===== src/rtl/fifo_unpacker.sv =====
// Drains InWidth-bit words from fifo_generic and emits them as OutWidth-bit beats, LSB first.
// A 2-entry prefetch queue covers the FIFO's 1-cycle read latency so beats stream without bubbles.
module fifo_unpacker #(
  parameter int InWidth  = 32,
  parameter int OutWidth = 8
) (
  input  logic                clk,
  input  logic                i_rst_n,
  output logic                o_fifo_read,
  input  logic [InWidth-1:0]  i_fifo_read_data,
  input  logic                i_fifo_empty,
  output logic                o_valid,
  input  logic                i_ready,
  output logic [OutWidth-1:0] o_data,
  output logic                o_last,
  output logic                o_busy
);
  localparam int Ratio = InWidth / OutWidth;
  localparam int BW    = (Ratio > 1) ? $clog2(Ratio) : 1;

  generate
    if (InWidth % OutWidth != 0) begin : g_bad_ratio
      $error("fifo_unpacker: InWidth must be a multiple of OutWidth");
    end
  endgenerate

  logic [1:0]         r_occ;
  logic               r_inflight;
  logic [BW-1:0]      r_beat;
  logic               r_rd_ptr;
  logic               r_wr_ptr;
  logic [InWidth-1:0] r_q [2];

  logic               w_last_beat;
  logic               w_fire;
  logic               w_pop;
  logic [2:0]         w_occ_next;
  logic [InWidth-1:0] w_head;

  assign w_last_beat = (r_beat == BW'(Ratio - 1));
  assign o_valid     = (r_occ != 2'd0);
  assign w_fire      = o_valid && i_ready;
  assign w_pop       = w_fire && w_last_beat;
  assign w_occ_next  = {1'b0, r_occ} + {2'b0, r_inflight} - {2'b0, w_pop};
  // Only issue when the word will have a slot on arrival; reset gates the strobe directly.
  assign o_fifo_read = i_rst_n && !i_fifo_empty && (w_occ_next < 3'd2);
  assign o_last      = o_valid && w_last_beat;
  assign o_busy      = o_valid || r_inflight;
  assign w_head      = r_q[r_rd_ptr];

  generate
    if (Ratio == 1) begin : g_pass
      assign o_data = w_head;
    end else begin : g_slice
      logic [Ratio-1:0][OutWidth-1:0] w_slices;
      assign w_slices = w_head;
      assign o_data   = w_slices[r_beat];
    end
  endgenerate

  always_ff @(posedge clk or negedge i_rst_n) begin
    if (!i_rst_n) begin
      r_occ      <= 2'd0;
      r_inflight <= 1'b0;
      r_beat     <= '0;
      r_rd_ptr   <= 1'b0;
      r_wr_ptr   <= 1'b0;
    end else begin
      r_inflight <= o_fifo_read;
      r_occ      <= w_occ_next[1:0];
      if (r_inflight) r_wr_ptr <= ~r_wr_ptr;
      if (w_pop)      r_rd_ptr <= ~r_rd_ptr;
      if (w_fire)     r_beat   <= w_last_beat ? '0 : r_beat + 1'b1;
    end
  end

  // Queue payload needs no reset; occupancy alone says what is valid.
  always_ff @(posedge clk) begin
    if (r_inflight) r_q[r_wr_ptr] <= i_fifo_read_data;
  end
endmodule


===== config.mk =====
export PLATFORM = asap7
export DESIGN_NAME = fifo_unpacker
export DESIGN_NICKNAME = d
export VERILOG_FILES = /design/src/rtl/fifo_unpacker.sv
export SDC_FILE = /design/constraint.sdc
export NUM_CORES = 1
export LEC_CHECK = 0
export ABC_AREA = 1
export BUFFER_PORTS_ARGS = -buffer_cell BUFx2_ASAP7_75t_R
export CORE_MARGIN = 1
export CORE_UTILIZATION = 40
export CORNER = TC
export CTS_CLUSTER_DIAMETER = 25
export CTS_CLUSTER_SIZE = 25
export DETAILED_ROUTE_END_ITERATION = 8
export PLACE_DENSITY = 0.6
export SYNTH_ARGS = -nofsm -noshare
export SYNTH_HDL_FRONTEND = slang
export SYNTH_SLANG_ARGS = --single-unit

===== constraint.sdc =====
# times in ps, capacitances in fF
create_clock -name clk -period 443 [get_ports clk]
set_clock_uncertainty 15 [all_clocks]
set_input_delay 0 -clock clk [delete_from_list [all_inputs] [get_ports clk]]
set_output_delay 0 -clock clk [all_outputs]
set_load 0.5 [all_outputs]

===== asap7_excerpts/config.mk =====
# From asap7/config.mk (excerpt)
# A value set with ?= is a default, which the design's own settings replace.
export DONT_USE_CELLS          = *x1p*_ASAP7* *xp*_ASAP7*
export DONT_USE_CELLS          += SDF* ICG*
export IO_PLACER_H             ?= M4
export IO_PLACER_V             ?= M5
export PLACE_DENSITY ?= 0.60
export MIN_ROUTING_LAYER       ?= M2
export MIN_CLK_ROUTING_LAYER   ?= M4
export MAX_ROUTING_LAYER       ?= M7

===== asap7_excerpts/tech.lef =====
# From asap7/lef/asap7_tech_1x_201209.lef (excerpt)
LAYER M2
  TYPE ROUTING ;
  DIRECTION HORIZONTAL ;
  WIDTH 0.018 ;
  PITCH 0.045 0.036 ;
END M2
LAYER M3
  TYPE ROUTING ;
  DIRECTION VERTICAL ;
  PITCH 0.036 ;
  WIDTH 0.018 ;
END M3
LAYER M4
  TYPE ROUTING ;
  DIRECTION HORIZONTAL ;
  PITCH 0.048 ;
  WIDTH 0.024 ;
END M4
LAYER M5
  TYPE ROUTING ;
  DIRECTION VERTICAL ;
  PITCH 0.048 ;
  WIDTH 0.024 ;
END M5
LAYER M6
  TYPE ROUTING ;
  DIRECTION HORIZONTAL ;
  PITCH 0.064 ;
  WIDTH 0.032 ;
END M6
LAYER M7
  TYPE ROUTING ;
  DIRECTION VERTICAL ;
  PITCH 0.064 ;
  WIDTH 0.032 ;
  TYPE ROUTING ;
  DIRECTION VERTICAL ;
END M7
# From asap7/lef/asap7sc7p5t_28_R_1x_220121a.lef (excerpt)
SITE asap7sc7p5t
  CLASS CORE ;
  SIZE 0.054 BY 0.270 ;
END asap7sc7p5t

===== asap7_excerpts/setRC.tcl =====
# From asap7/setRC.tcl (excerpt)
# kohm/um and fF/um, for estimates until the routed wires are extracted.
set_layer_rc -layer M2 -resistance 4.62311E-02 -capacitance 1.84542E-01
set_layer_rc -layer M3 -resistance 3.63251E-02 -capacitance 1.53955E-01
set_layer_rc -layer M4 -resistance 2.03083E-02 -capacitance 1.89434E-01
set_layer_rc -layer M5 -resistance 1.93005E-02 -capacitance 1.71593E-01
set_layer_rc -layer M6 -resistance 1.18619E-02 -capacitance 1.76146E-01
set_layer_rc -layer M7 -resistance 1.25311E-02 -capacitance 1.47030E-01
set_wire_rc -signal -resistance 3.23151E-02 -capacitance 1.73323E-01
set_wire_rc -clock -resistance 5.13971E-02 -capacitance 1.44549E-01

===== asap7_excerpts/cells.lib =====
/* An excerpt, not the whole library; the values are those that the flow read. It holds, for a
   selection of cell families, the type with the most total area after synthesis (run 1). It also
   covers part of the worst setup path after synthesis (run 1). Some of that path's arcs have their
   delay table, with only the index points near the path's slews and loads. Of an arc's conditions,
   only those that set its delay on the path are kept. Further tables are examples, with their first
   few index points only. All files have the units and conditions of the first. Other cells,
   attributes and tables are omitted. */
/* asap7/lib/NLDM/asap7sc7p5t_AO_RVT_TT_nldm_211120.lib.gz */
library (asap7sc7p5t_AO_RVT_TT_nldm_211120) {
  delay_model : table_lookup;
  capacitive_load_unit (1,ff);
  leakage_power_unit : "1pW";
  time_unit : "1ps";
  voltage_unit : "1V";
  input_threshold_pct_fall : 50;
  input_threshold_pct_rise : 50;
  nom_temperature : 25;
  nom_voltage : 0.7;
  output_threshold_pct_fall : 50;
  output_threshold_pct_rise : 50;
  slew_lower_threshold_pct_fall : 10;
  slew_lower_threshold_pct_rise : 10;
  slew_upper_threshold_pct_fall : 90;
  slew_upper_threshold_pct_rise : 90;
  operating_conditions (PVT_0P7V_25C) {
    process : 1;
    temperature : 25;
    voltage : 0.7;
  }
  cell (AO21x1_ASAP7_75t_R) {
    area : 0.08748;
    leakage_power () {
      value : 121.333;
    }
    pin (Y) {
      direction : output;
      function : "(A1 * A2) + (B)";
      max_capacitance : 46.08;
    }
    pin (A1) {
      direction : input;
      capacitance : 0.556025;
      rise_capacitance : 0.556025;
      fall_capacitance : 0.547479;
    }
    pin (A2) {
      direction : input;
      capacitance : 0.57002;
      rise_capacitance : 0.57002;
      fall_capacitance : 0.56961;
    }
    pin (B) {
      direction : input;
      capacitance : 0.570737;
      rise_capacitance : 0.56451;
      fall_capacitance : 0.570737;
    }
  }
}
/* asap7/lib/NLDM/asap7sc7p5t_INVBUF_RVT_TT_nldm_220122.lib.gz */
library (asap7sc7p5t_INVBUF_RVT_TT_nldm_211120) {
  lu_table_template (delay_template_7x7_x1) {
    variable_1 : input_net_transition;
    variable_2 : total_output_net_capacitance;
  }
  cell (INVx1_ASAP7_75t_R) {
    area : 0.04374;
    pin (Y) {
      direction : output;
      function : "!A";
      max_capacitance : 46.08;
      timing () {
        related_pin : "A";
        timing_sense : negative_unate;
        timing_type : combinational;
        cell_fall (delay_template_7x7_x1) {
          index_1 ("20, 40");
          index_2 ("1.44, 2.88, 5.76");
          values ( \
            "13.3743, 18.4017, 27.697", \
            "17.8226, 24.5832, 35.049" \
          );
        }
      }
    }
    pin (A) {
      direction : input;
      capacitance : 0.619928;
      rise_capacitance : 0.619928;
      fall_capacitance : 0.619647;
    }
  }
}
/* asap7/lib/NLDM/asap7sc7p5t_OA_RVT_TT_nldm_211120.lib.gz */
library (asap7sc7p5t_OA_RVT_TT_nldm_211120) {
  cell (OA21x2_ASAP7_75t_R) {
    area : 0.10206;
    leakage_power () {
      value : 177.822;
    }
    pin (Y) {
      direction : output;
      function : "(A1 * B) + (A2 * B)";
      max_capacitance : 92.16;
    }
    pin (A1) {
      direction : input;
      capacitance : 0.554684;
      rise_capacitance : 0.547145;
      fall_capacitance : 0.554684;
    }
    pin (A2) {
      direction : input;
      capacitance : 0.584891;
      rise_capacitance : 0.583924;
      fall_capacitance : 0.584891;
    }
    pin (B) {
      direction : input;
      capacitance : 0.572654;
      rise_capacitance : 0.572654;
      fall_capacitance : 0.565111;
    }
  }
}
/* asap7/lib/NLDM/asap7sc7p5t_SEQ_RVT_TT_nldm_220123.lib */
library (asap7sc7p5t_SEQ_RVT_TT_nldm_220123) {
  lu_table_template (delay_template_7x7) {
    variable_1 : input_net_transition;
    variable_2 : total_output_net_capacitance;
  }
  power_lut_template (passive_power_template_7x1) {
    variable_1 : input_transition_time;
  }
  cell (DFFASRHQNx1_ASAP7_75t_R) {
    area : 0.37908;
    pin (QN) {
      direction : output;
      function : "IQN";
      max_capacitance : 46.08;
      timing () {
        related_pin : "CLK";
        timing_sense : non_unate;
        timing_type : rising_edge;
        cell_rise (delay_template_7x7) {
          index_1 ("5, 10");
          index_2 ("5.76, 11.52");
          values ( \
            "79.1087, 103.387", \
            "80.8384, 105.117" \
          );
        }
      }
    }
    pin (CLK) {
      direction : input;
      capacitance : 0.462899;
      rise_capacitance : 0.462899;
      fall_capacitance : 0.461096;
    }
    pin (D) {
      direction : input;
      capacitance : 0.561679;
      rise_capacitance : 0.561679;
      fall_capacitance : 0.558755;
    }
    pin (RESETN) {
      direction : input;
      capacitance : 0.73979;
      rise_capacitance : 0.73979;
      fall_capacitance : 0.737324;
    }
    pin (SETN) {
      direction : input;
      capacitance : 1.07945;
      rise_capacitance : 1.07724;
      fall_capacitance : 1.07945;
    }
    ff (IQN,IQNN) {
      clear : "!SETN";
      clocked_on : "CLK";
      next_state : "!D";
      preset : "!RESETN";
    }
  }
  cell (DFFHQNx1_ASAP7_75t_R) {
    area : 0.2916;
    leakage_power () {
      value : 229.737;
    }
    pin (QN) {
      direction : output;
      function : "IQN";
      max_capacitance : 46.08;
    }
    pin (CLK) {
      direction : input;
      capacitance : 0.474736;
      rise_capacitance : 0.474467;
      fall_capacitance : 0.474736;
      internal_power () {
        when : "(!D * !QN)";
        fall_power (passive_power_template_7x1) {
          index_1 ("5, 10, 20");
          values ( \
            "0.573837, 0.570405, 0.564506" \
          );
        }
      }
    }
    pin (D) {
      direction : input;
      capacitance : 0.558822;
      rise_capacitance : 0.558822;
      fall_capacitance : 0.555706;
    }
    ff (IQN,IQNN) {
      clocked_on : "CLK";
      next_state : "!D";
    }
  }
}
/* asap7/lib/NLDM/asap7sc7p5t_SIMPLE_RVT_TT_nldm_211120.lib.gz */
library (asap7sc7p5t_SIMPLE_RVT_TT_nldm_211120) {
  lu_table_template (delay_template_7x7_x1) {
    variable_1 : input_net_transition;
    variable_2 : total_output_net_capacitance;
  }
  cell (NAND3x2_ASAP7_75t_R) {
    area : 0.2916;
    pin (Y) {
      direction : output;
      function : "(!A) + (!B) + (!C)";
      max_capacitance : 92.16;
      timing () {
        related_pin : "C";
        timing_sense : negative_unate;
        timing_type : combinational;
        cell_rise (delay_template_7x7_x1) {
          index_1 ("20, 40, 80");
          index_2 ("1.44, 2.88");
          values ( \
            "19.8865, 22.8768", \
            "26.763, 30.3928", \
            "37.1253, 41.7098" \
          );
        }
      }
    }
    pin (A) {
      direction : input;
      capacitance : 2.64384;
      rise_capacitance : 2.63564;
      fall_capacitance : 2.64384;
    }
    pin (B) {
      direction : input;
      capacitance : 2.58437;
      rise_capacitance : 2.58437;
      fall_capacitance : 2.48256;
    }
    pin (C) {
      direction : input;
      capacitance : 2.38467;
      rise_capacitance : 2.38467;
      fall_capacitance : 2.26772;
    }
  }
  cell (NOR2x2_ASAP7_75t_R) {
    area : 0.1458;
    pin (Y) {
      direction : output;
      function : "(!A * !B)";
      max_capacitance : 92.16;
      timing () {
        related_pin : "B";
        timing_sense : negative_unate;
        timing_type : combinational;
        cell_rise (delay_template_7x7_x1) {
          index_1 ("10, 20");
          index_2 ("1.44, 2.88");
          values ( \
            "9.89096, 12.8734", \
            "12.4282, 16.01" \
          );
        }
      }
    }
    pin (A) {
      direction : input;
      capacitance : 1.93079;
      rise_capacitance : 1.86264;
      fall_capacitance : 1.93079;
    }
    pin (B) {
      direction : input;
      capacitance : 2.05083;
      rise_capacitance : 2.05083;
      fall_capacitance : 2.04352;
    }
  }
  cell (XOR2x2_ASAP7_75t_R) {
    area : 0.16038;
    pin (Y) {
      direction : output;
      function : "(A * !B) + (!A * B)";
      max_capacitance : 92.16;
      timing () {
        related_pin : "B";
        timing_sense : negative_unate;
        timing_type : combinational;
        when : "A";
        cell_fall (delay_template_7x7_x1) {
          index_1 ("10, 20, 40");
          index_2 ("1.44, 2.88, 5.76");
          values ( \
            "27.749, 30.7431, 35.9129", \
            "29.9044, 32.8951, 38.0709", \
            "33.2331, 36.2239, 41.3969" \
          );
        }
      }
    }
    pin (A) {
      direction : input;
      capacitance : 0.920837;
      rise_capacitance : 0.839147;
      fall_capacitance : 0.920837;
    }
    pin (B) {
      direction : input;
      capacitance : 0.972031;
      rise_capacitance : 0.972031;
      fall_capacitance : 0.964337;
    }
  }
}

# Word level (Yosys, flattened, before mapping)
# Memory sizes are Yosys's and may differ from the RTL's.
# Index checks and enable logic that the tools add are counted.
# Widths: inputs -> output; s select.
# op_classes
n_addsub	3
n_lt_le_gt_ge	2
eq_ne	1
muxes	5
n_bitwise	2
n_reduce_logical	8
# ops
operator	count
$bmux 8 s2	1
$mux 8	1
$logic_and 1x1->1	5
$add 2x1->3	1
$lt 2x3->1 const B	1
$lt 3x2->1 const B	1
$sub 3x1->3	1
$add 2x1->2 const B	1
$eq 2x2->1 const B	1
$mux 1	2
$mux 2	1
$not 1->1	2
$reduce_bool 2->1	1
$logic_not 1->1	1
$logic_or 1x1->1	1
# totals
register_bits	7
mem_bits_rw	64
output_inout_bits	12
elab_cells	27
n_memories	1
# mem_list
memory	words	width	read_ports	rd_clocked_by_memory_dff	wr	line	text
r_q	2	32	1	0	1	32	logic [InWidth-1:0] r_q [2];

# Longest topological paths before layout
# Gate-level depths: netlist (run 1).
# logic_depth
ltp_word	6
mapped_depth	7
ltp_nobuf	7

# Least setup slack after synthesis (run 1)
# Ideal clock, no wire load.
# synth_path
path_type	reg-to-reg
from	reg r_beat[0]
to	reg r_inflight
setup_time_ps	20.8
arrival_ps	210.3
setup_slack_ps	196.9
stages_incl_launch_ff	7
period_less_slack_ps	246.1
path_cell_list	DFFASRHQNx1 -> NOR2x2 -> NAND3x2 -> INVx1 -> OAI21x1 -> XOR2x2 -> NOR2x2
# synth_via
elab_chain_cells	5
# synth_lines
item	line	text
start: declaration	29	logic [BW-1:0] r_beat;
start signal: assignment	73	if (w_fire) r_beat <= w_last_beat ? '0 : r_beat + 1'b1;
$eq 2x2->1	40	assign w_last_beat = (r_beat == BW'(Ratio - 1));
$logic_and 1x1->1	43	assign w_pop = w_fire && w_last_beat;
$sub 3x1->3	44	assign w_occ_next = {1'b0, r_occ} + {2'b0, r_inflight} - {2'b0, w_pop};
via w_occ_next[1]	37	logic [2:0] w_occ_next;
$lt 3x2->1	46	assign o_fifo_read = i_rst_n && !i_fifo_empty && (w_occ_next < 3'd2);
$logic_and 1x1->1	46	
via o_fifo_read	9	output logic o_fifo_read,
end signal: assignment	69	r_inflight <= o_fifo_read;
end: declaration	28	logic r_inflight;
# The timed path passes the listed nets, and every way through them passes these cells.
# A chain may end at the register's enable or synchronous reset.

# Worst setup path after layout (run 1)
# layout_path
from	reg r_beat[0]
to	out o_data[3]
# layout_via
elab_chain_cells	2
# layout_lines
item	line	text
$bmux 8 s2	57	assign o_data = w_slices[r_beat];
$mux 8 (implied by the code)	57	
end: declaration	14	output logic [OutWidth-1:0] o_data,
# No other way between the ends. The select of a mux whose other input is x is not followed.

# Cells and area after synthesis (run 1), for the excerpt's cell types
# synth_cell_usage
lib_cell	count	area_um2
DFFHQNx1	64	18.662
AO21x1	89	7.786
OA21x2	32	3.266
DFFASRHQNx1	7	2.654
XOR2x2	6	0.962
NOR2x2	3	0.437
INVx1	8	0.350
NAND3x2	1	0.292
types not in the excerpt (13)	125	11.445
total	335	45.854

# Slew, load and delay along the worst setup path after synthesis (run 1)
# Ideal clock, no wire load.
# synth_path_start
path_type	reg-to-reg
launch_clk_at_ps	0.0
# synth_arcs
lib_cell	pins	edges	input_slew_ps	load_cap_fF	cell_delay_ps	out_arrival_ps
DFFASRHQNx1	CLK -> QN	rise -> rise	0.0	6.00	78.4	78.4
NOR2x2	B -> Y	rise -> fall	65.2	5.12	30.1	108.5
NAND3x2	C -> Y	fall -> rise	32.7	2.42	26.6	135.1
INVx1	A -> Y	rise -> fall	28.0	1.97	17.2	152.4
OAI21x1	A2 -> Y	fall -> rise	19.5	0.97	15.1	167.5
XOR2x2	B -> Y	rise -> fall	20.1	2.60	32.3	199.8
NOR2x2	B -> Y	fall -> rise	15.8	1.06	10.5	210.3
# synth_path_end
arrival_ps	210.3
required_ps	407.2
setup_slack_ps	196.9

==> impl_metrics.ini, run 1 <==
[power]
powerDensity_nw_per_um2 = 17300
vdd_ir_drop_max_mv = 6.87
p_leak_nw = 52.5

[critical_path]
crit_path_cell_trace = BUFx3 -> INVx2 -> NOR2x1 -> INVx1 -> AO21x1 -> AOI21x1 -> OR3x1 -> BUFx2
worst_r2r_path_depth = 5
setup.worst_path.end_class = primary output
critPathBufInv = 4
path_class = flop to primary output
critical_path_peak_fanout = 17
crit_path_top_delay_cell = DFFASRHQNx1_ASAP7_75t_R
r2r-end = r_q[0][30]$_DFFE_PP_
crit_path_start = r_beat[0]$_DFFE_PN0P_
crit_path_max_incr_delay_ps = 72
crit_arrival_ps = 356
r2r-start = r_inflight$_DFF_PN0_
rrSetupSlack_ps = 124
logic_depth_of_the_worst_setup_path_including_buffers = 8
cp_top_delay_family = buffers and inverters
timing.critical_path.required_ps = 428
critPathLaunchType = flop
worstSetupEndpoint = o_data[3]

[sta]
finalSetupViolCount = 0
final-max-slew-violation-count = 0
least_margin_pin_slew_ps = 120
timing_hold_violations_final = 0
finalSetupTns_ps = 0
finalCritPeriodShare_pct = 83.7
setup_repair_after_global_routing_missed_its_margin = no
period_needed_ps = 371
achievable-frequency_mhz = 2700
fin_hold_ws_ps = 10.0
slew-limit-headroom_pct = 62.6

[drt]
number_of_iterations_in_the_first_detailed_routing_pass = 3
routed_via_density = 5.72
avgRoutedWirePerCell_microns = 1.51
detailroute.via_count = 3658
drt.antenna.violating_nets = 0
first_iter_violations = 71
postRouteWirelength_microns = 962
detail_route.drc_violations = 0

[final_layout]
fraction_of_layout_instances_using_a_drive_strength_above_1_pct = 51.2
area_occupied_by_multi_input_gates_sq_um = 22.4
nNetsFinal = 592
num-fill-cells = 617
stdcell_area_sq_um = 65.5
seq_cell_area_sq_um = 21.3
synthToLayoutAreaGrowth_pct = 42.9
num_antenna_cells = 0

[floorplan]
io_pins = 48
floorplan.die_area_sq_um = 161
core_area_sq_um = 112
floorplan.rows = 39
fp.dieH_microns = 12.7
die_width_microns = 12.7
floorplan.initialDensity_pct = 40.9

[clock_network]
clock_latency_ps = 62
cts.sinks = 71
cts_htree_levels = 3
root_buffer = BUFx4_ASAP7_75t_R
cts_resized = 0
cts.clk_slew.worst_paths_ps = 23
cts_inserted_buffers = 9
tritoncts = built
cts-root-to-sink-buffers = 2
cts_setup_buffers = 0

[outcome]
run_status = finished, final reports clean

[synthesis]
synth_top_area_cell = DFFHQNx1_ASAP7_75t_R
synth.top_cells.by_area = DFFHQNx1_ASAP7_75t_R (41%), AO21x1_ASAP7_75t_R (17%), OA21x2_ASAP7_75t_R (7.1%)
synth_top_area_share_pct = 40.7
synthDistinctLibCells = 21
synth_seq_cells = 71
netlist_area_sq_um = 45.9
yosysWarningCount = 1
syn-mean-instance-area_sq_um = 0.137
ys_seq_area_share_pct = 46.5
syn_inst_count = 335

[run]
cap_violations = 0

[placement]
placement.cell_area_sq_um = 50.8
placement.io_buffers = 47
gpl.final_weighted_congestion = 0.532
dpl.hpwl_microns = 596

[global_routing]
gr-usage-all-layers_pct = 7.29
global_route_wire_length_before_repair_mm = 1.53
grt_pass1_vias = 3384
grt_start_max_net_pins = 49
leftover_overflow_at_the_end_of_global_routing = 0

[hold_path]
min-delay-path-class = primary input to asynchronous set/reset pin
-- what timing repair did --
action,in CTS,in global routing
hold endpoints to repair,75,58
setup endpoints to repair,0,0
hold buffers,103,71
-- through the flow --
step                      cells  total power, mW  utilization [%]  worst slack, ps
after detailed placement    449            0.919             45.3              132
after floorplan             341            0.844                -              197
after CTS                   568             1.12             53.9             70.5
after global routing        639             1.18             58.5             56.8
after global placement      449            0.916             45.3              134
final                       639             1.13             58.5             72.3
-- layer usage --
layer	wire length, microns	track usage, %
M7	0	0
M6	0	0
M5	32	2.70
M4	58	2.10
M3	469	14.4
M2	402	16.6
-- cell type report --
type / count / share of cell area [%]
flip-flops and latches: 71 / 32.5
inverters: 10 / 0.712
clock buffers: 16 / 3.18
well taps: 78 / 3.47
tie cells: 7 / 0.467
multi-input cells: 232 / 34.2
repair buffers: 225 / 25.4
-- worst reg2reg max path, stage delays in order, from the launching register on --
cell and delay (ps):
DFFASRHQNx1_ASAP7_75t_R 93, INVx1_ASAP7_75t_R 37, NAND2x2_ASAP7_75t_R 46, BUFx10_ASAP7_75t_R 66, NAND2x1_ASAP7_75t_R 27, OA21x2_ASAP7_75t_R 24
-- report_power, final --
| part | leakage, nW | internal (mW) | switching [mW] |
|---|---|---|---|
| clock | 2.75 | 0.0878 | 0.0647 |
| combinational | 33.9 | 0.313 | 0.229 |
| sequential | 15.9 | 0.361 | 0.0759 |
| total | 52.5 | 0.762 | 0.370 |
-- cell usage in the layout, fill, tap and decap left out, types with 8 or more instances in the layout --
master | synthesis | routed
AO21x1_ASAP7_75t_R | 89 | 89
BUFx4_ASAP7_75t_R | 0 | 9
OA21x2_ASAP7_75t_R | 32 | 32
NAND2x1_ASAP7_75t_R | 35 | 35
INVx1_ASAP7_75t_R | 8 | 8
AOI21x1_ASAP7_75t_R | 19 | 19
NOR2x1_ASAP7_75t_R | 34 | 34
DFFHQNx1_ASAP7_75t_R | 64 | 64
BUFx2_ASAP7_75t_R | 17 | 223
-- logic make-up (layout without fill, tap and decap cells) --
| family | Yosys count | after routing | synth area share [%] |
|---|---|---|---|
| AND/OR/NAND/NOR | 85 | 85 | 17.6 |
| buffers and inverters | 31 | 251 | 4.48 |
| flip-flops | 71 | 71 | 46.5 |
| XOR/XNOR | 6 | 6 | 2.10 |
| other | 1 | 7 | 0.0954 |
| AO/OA/AOI/OAI | 141 | 141 | 29.2 |
-- synth_stat cells --
master / n
AO21x1_ASAP7_75t_R: 89
DFFHQNx1_ASAP7_75t_R: 64
NAND2x1_ASAP7_75t_R: 35
NOR2x1_ASAP7_75t_R: 34
OA21x2_ASAP7_75t_R: 32
AOI21x1_ASAP7_75t_R: 19
BUFx2_ASAP7_75t_R: 17
INVx1_ASAP7_75t_R: 8
DFFASRHQNx1_ASAP7_75t_R: 7
OR3x1_ASAP7_75t_R: 6
XOR2x2_ASAP7_75t_R: 6
BUFx3_ASAP7_75t_R: 4
NAND3x1_ASAP7_75t_R: 3
NOR2x2_ASAP7_75t_R: 3
INVx2_ASAP7_75t_R: 2
AND2x2_ASAP7_75t_R: 1
AND3x1_ASAP7_75t_R: 1
NAND2x2_ASAP7_75t_R: 1
NAND3x2_ASAP7_75t_R: 1
OAI21x1_ASAP7_75t_R: 1
TIEHIx1_ASAP7_75t_R: 1
-- worst min-delay path by stage --
stage,start,endpoint,slack [ps]
after floorplan,i_rst_n,r_beat[0]$_DFFE_PN0P_,-36
after global placement,i_rst_n,r_inflight$_DFF_PN0_,-14
after detailed placement,i_rst_n,r_occ[1]$_DFF_PN0_,-14
after CTS,i_fifo_read_data[24],r_q[1][24]$_DFFE_PP_,-56
after global routing,i_fifo_read_data[4],r_q[0][4]$_DFFE_PP_,10
final,i_rst_n,r_inflight$_DFF_PN0_,10
-- sequential cells by signal, summed over array words and instances (netlist names) --
name and flops:
r_occ 2, r_q 64, r_rd_ptr 1, r_beat 2, r_wr_ptr 1, r_inflight 1
(Power assumes the default switching activity.)
==> run 2, diff against run 1 <==
--- a/config.mk
+++ b/config.mk
@@ -5,7 +5,7 @@
 export SDC_FILE = /design/constraint.sdc
 export NUM_CORES = 1
 export LEC_CHECK = 0
-export ABC_AREA = 1
+export ABC_AREA = 0
 export BUFFER_PORTS_ARGS = -buffer_cell BUFx2_ASAP7_75t_R
 export CORE_MARGIN = 1
 export CORE_UTILIZATION = 40
@@ -13,7 +13,7 @@
 export CTS_CLUSTER_DIAMETER = 25
 export CTS_CLUSTER_SIZE = 25
 export DETAILED_ROUTE_END_ITERATION = 8
-export PLACE_DENSITY = 0.6
+export PLACE_DENSITY = 0.62
 export SYNTH_ARGS = -nofsm -noshare
 export SYNTH_HDL_FRONTEND = slang
 export SYNTH_SLANG_ARGS = --single-unit
==> constraint.sdc (replaced) <==
# times in ps, capacitances in fF
create_clock -name clk -period 340 [get_ports clk]
set_clock_uncertainty 15 [all_clocks]
set_input_delay 0 -clock clk [delete_from_list [all_inputs] [get_ports clk]]
set_output_delay 0 -clock clk [all_outputs]
set_load 0.5 [all_outputs]
==> run 2 against run 1 <==
  * Core utilization is 2.5 points lower
  * Largest power group unchanged
  * Flip-flop and latch count stayed put
  * Die area is 3.8% higher
  * Setup slack worse by 63 ps
  * Combinational power is 30% higher
  * Clock-buffer cell count is 3 lower
  * Clock power is 20% higher
  * Sequential power is 27% higher
  * First-iteration DRC count is 48% higher
  * Sequential share of layout area is 0.24 points lower
  * Hold slack worse by 4.3 ps
  * Global-route usage hardly changed
==> impl_metrics.ini, run 2 <==
[outcome]
run_status = finished, final reports clean

[clock_network]
root_buffer = BUFx4_ASAP7_75t_R
cts_htree_levels = 3
cts_inserted_buffers = 9
tritoncts = built
cts.clk_slew.worst_paths_ps = 24
cts.sinks = 71
cts-root-to-sink-buffers = 2
clock_latency_ps = 63
cts_setup_buffers = 0

[global_routing]
grt_pass1_vias = 3429
global_route_wire_length_before_repair_mm = 1.56
gr-usage-all-layers_pct = 7.33
leftover_overflow_at_the_end_of_global_routing = 0
grt_start_max_net_pins = 66

[synthesis]
synth.top_cells.by_area = DFFHQNx1_ASAP7_75t_R (39%), AO21x1_ASAP7_75t_R (15%), NOR2x1_ASAP7_75t_R (10%)
post-synth-top-count-cell = AO21x1_ASAP7_75t_R
synth_seq_cells = 71
synthArstFlopShare_pct = 9.86
yosysWarningCount = 1
netlist_area_sq_um = 47.9
synth_top_area_cell = DFFHQNx1_ASAP7_75t_R
ys_seq_area_share_pct = 44.5
ys_dominant_reg_cell = DFFHQNx1_ASAP7_75t_R
synthTopCellsByCount = AO21x1_ASAP7_75t_R (80), DFFHQNx1_ASAP7_75t_R (64), NOR2x1_ASAP7_75t_R (56)
synth_top_area_share_pct = 38.9
synthDistinctLibCells = 30
syn_inst_count = 373
syn-mean-instance-area_sq_um = 0.129

[placement]
placed_cells = 488
placement.io_buffers = 47
dpl.hpwl_microns = 616
gpl.final_weighted_congestion = 0.524
placement.cell_area_sq_um = 52.3
post-place-ws_ps = 57.4

[critical_path]
crit_path_cell_trace = BUFx10 -> NAND2x1 -> OA211x2 -> AO21x1 -> OA21x2 -> BUFx2
cp_top_delay_family = compound AO/OA/AOI/OAI gates
crit_path_max_incr_delay_ps = 61
critPathLaunchType = flop
setup.worst_path.end_class = primary output
crit_path_top_delay_cell = DFFASRHQNx1_ASAP7_75t_R
critical_path_peak_fanout = 65
path_class = flop to primary output
crit_arrival_ps = 315
timing.critical_path.required_ps = 325
critPathBufInv = 2

[sta]
period_needed_ps = 330
timing_hold_violations_final = 0
finalSetupViolCount = 0
achievable-frequency_mhz = 3030
finalCritPeriodShare_pct = 97.2
setup_repair_after_global_routing_missed_its_margin = no
finalSetupTns_ps = 0
fin_hold_ws_ps = 5.78
slew-limit-headroom_pct = 59.7
final-max-slew-violation-count = 0
least_margin_pin_slew_ps = 129
post-route-worst-setup-slack_ps = 9.65

[drt]
detailroute.via_count = 3790
number_of_iterations_in_the_first_detailed_routing_pass = 4
avgRoutedWirePerCell_microns = 1.48
postRouteWirelength_microns = 983
detailroute.wirelength.m3_microns = 495
wl_m2_microns = 395
drt.antenna.violating_nets = 0
routed_via_density = 5.71
m4_wirelength_microns = 51
first_iter_violations = 105
routed.top_layer = M5
detail_route.drc_violations = 0

[final_layout]
seq_cell_area_sq_um = 21.3
stdcell_area_sq_um = 66.0
reg.largest.list = r_q x64, r_beat x2, r_occ x2
most_used_cells_in_the_layout_excluding_fill_and_tap_cells = BUFx2_ASAP7_75t_R (207), AO21x1_ASAP7_75t_R (80), DFFHQNx1_ASAP7_75t_R (64)
synthToLayoutAreaGrowth_pct = 37.7
largest_register_ffs = 64
num_antenna_cells = 0
final_cell_count_no_fill = 664
most_common_library_cell_in_the_layout_ignoring_fill_and_taps = BUFx2_ASAP7_75t_R
area_occupied_by_multi_input_gates_sq_um = 22.6
fraction_of_layout_instances_using_a_drive_strength_above_1_pct = 47.4
registers.top_by_ff_count = r_q
num-fill-cells = 667
nNetsFinal = 615

[floorplan]
io_pins = 48
die_width_microns = 12.9
floorplan.rows = 40
floorplan.initialDensity_pct = 40.7
core_area_sq_um = 118
floorplan.die_area_sq_um = 168
fp.dieH_microns = 12.9

[power]
powerDensity_nw_per_um2 = 21900
p_leak_nw = 52.9
vdd_ir_drop_max_mv = 7.84

[run]
cap_violations = 0

[hold_path]
min-delay-path-class = primary input to flop
run 2: cell type report:
class                      instances  share of cell area (%)
timing repair buffer             213                    23.8
multi-input combinational        238                    34.3
inverter                          39                    2.74
sequential                        71                    32.3
clock buffer                      13                    2.50
tie                                7                   0.464
clock inverter                     3                   0.375
tap                               80                    3.53
run 2: kinds of logic (layout without fill, tap and decap cells):
logic type,count (synthesis),count (layout),share of synthesized area [%]
DFF,71,71,44.5
AOI/OAI and AO/OA,117,117,23.4
xor gates and xnor gates,5,5,1.73
other,1,7,0.0912
buffers and inverters,63,268,8.49
and+or+nand+nor,116,116,21.8
run 2: per-stage QoR:
stage	util, %	total power, mW
finish	56.0	1.44
global route	56.0	1.50
CTS	52.5	1.41
detailed placement	44.4	1.18
global placement	44.4	1.17
floorplan	-	1.09
run 2: final timing paths:
kind	start	endpoint	slack (ps)	cells past startpoint
max	r_beat[0]$_DFFE_PN0P_	o_data[6]	10	6
min	i_fifo_read_data[11]	r_q[0][11]$_DFFE_PP_	6	6
max reg2reg	r_wr_ptr$_DFFE_PN0P_	r_q[1][5]$_DFFE_PP_	46	5
min reg2reg	r_q[0][15]$_DFFE_PP_	r_q[0][15]$_DFFE_PP_	50	2
max in group asynchronous	i_rst_n	r_rd_ptr$_DFFE_PN0P_	281	7
min in group asynchronous	i_rst_n	r_beat[1]$_DFFE_PN0P_	9	7
run 2: worst min-delay path, cell delays in order:
cell and delay (ps):
BUFx2_ASAP7_75t_R 15, BUFx2_ASAP7_75t_R 17, BUFx2_ASAP7_75t_R 17, BUFx2_ASAP7_75t_R 18, AND3x1_ASAP7_75t_R 15, AO21x1_ASAP7_75t_R 17
run 2: per-layer routing:
metal | track usage, % | vias up
M1 | - | 1634
M3 | 14.8 | 140
M4 | 1.46 | 36
M6 | 0 | 0
M5 | 3.36 | 0
M7 | 0 | -
M2 | 16.2 | 1980
run 2: where the power goes:
part | total (mW) | internal [mW] | switching [mW]
logic | 0.706 | 0.408 | 0.298
clock network | 0.184 | 0.0938 | 0.0904
registers | 0.553 | 0.460 | 0.0929
run 2: repair_timing:
action | in CTS | in global routing
hold buffers | 104 | 56
hold endpoints to repair | 77 | 44
setup endpoints to repair | 0 | 7
gates resized for setup | 0 | 4
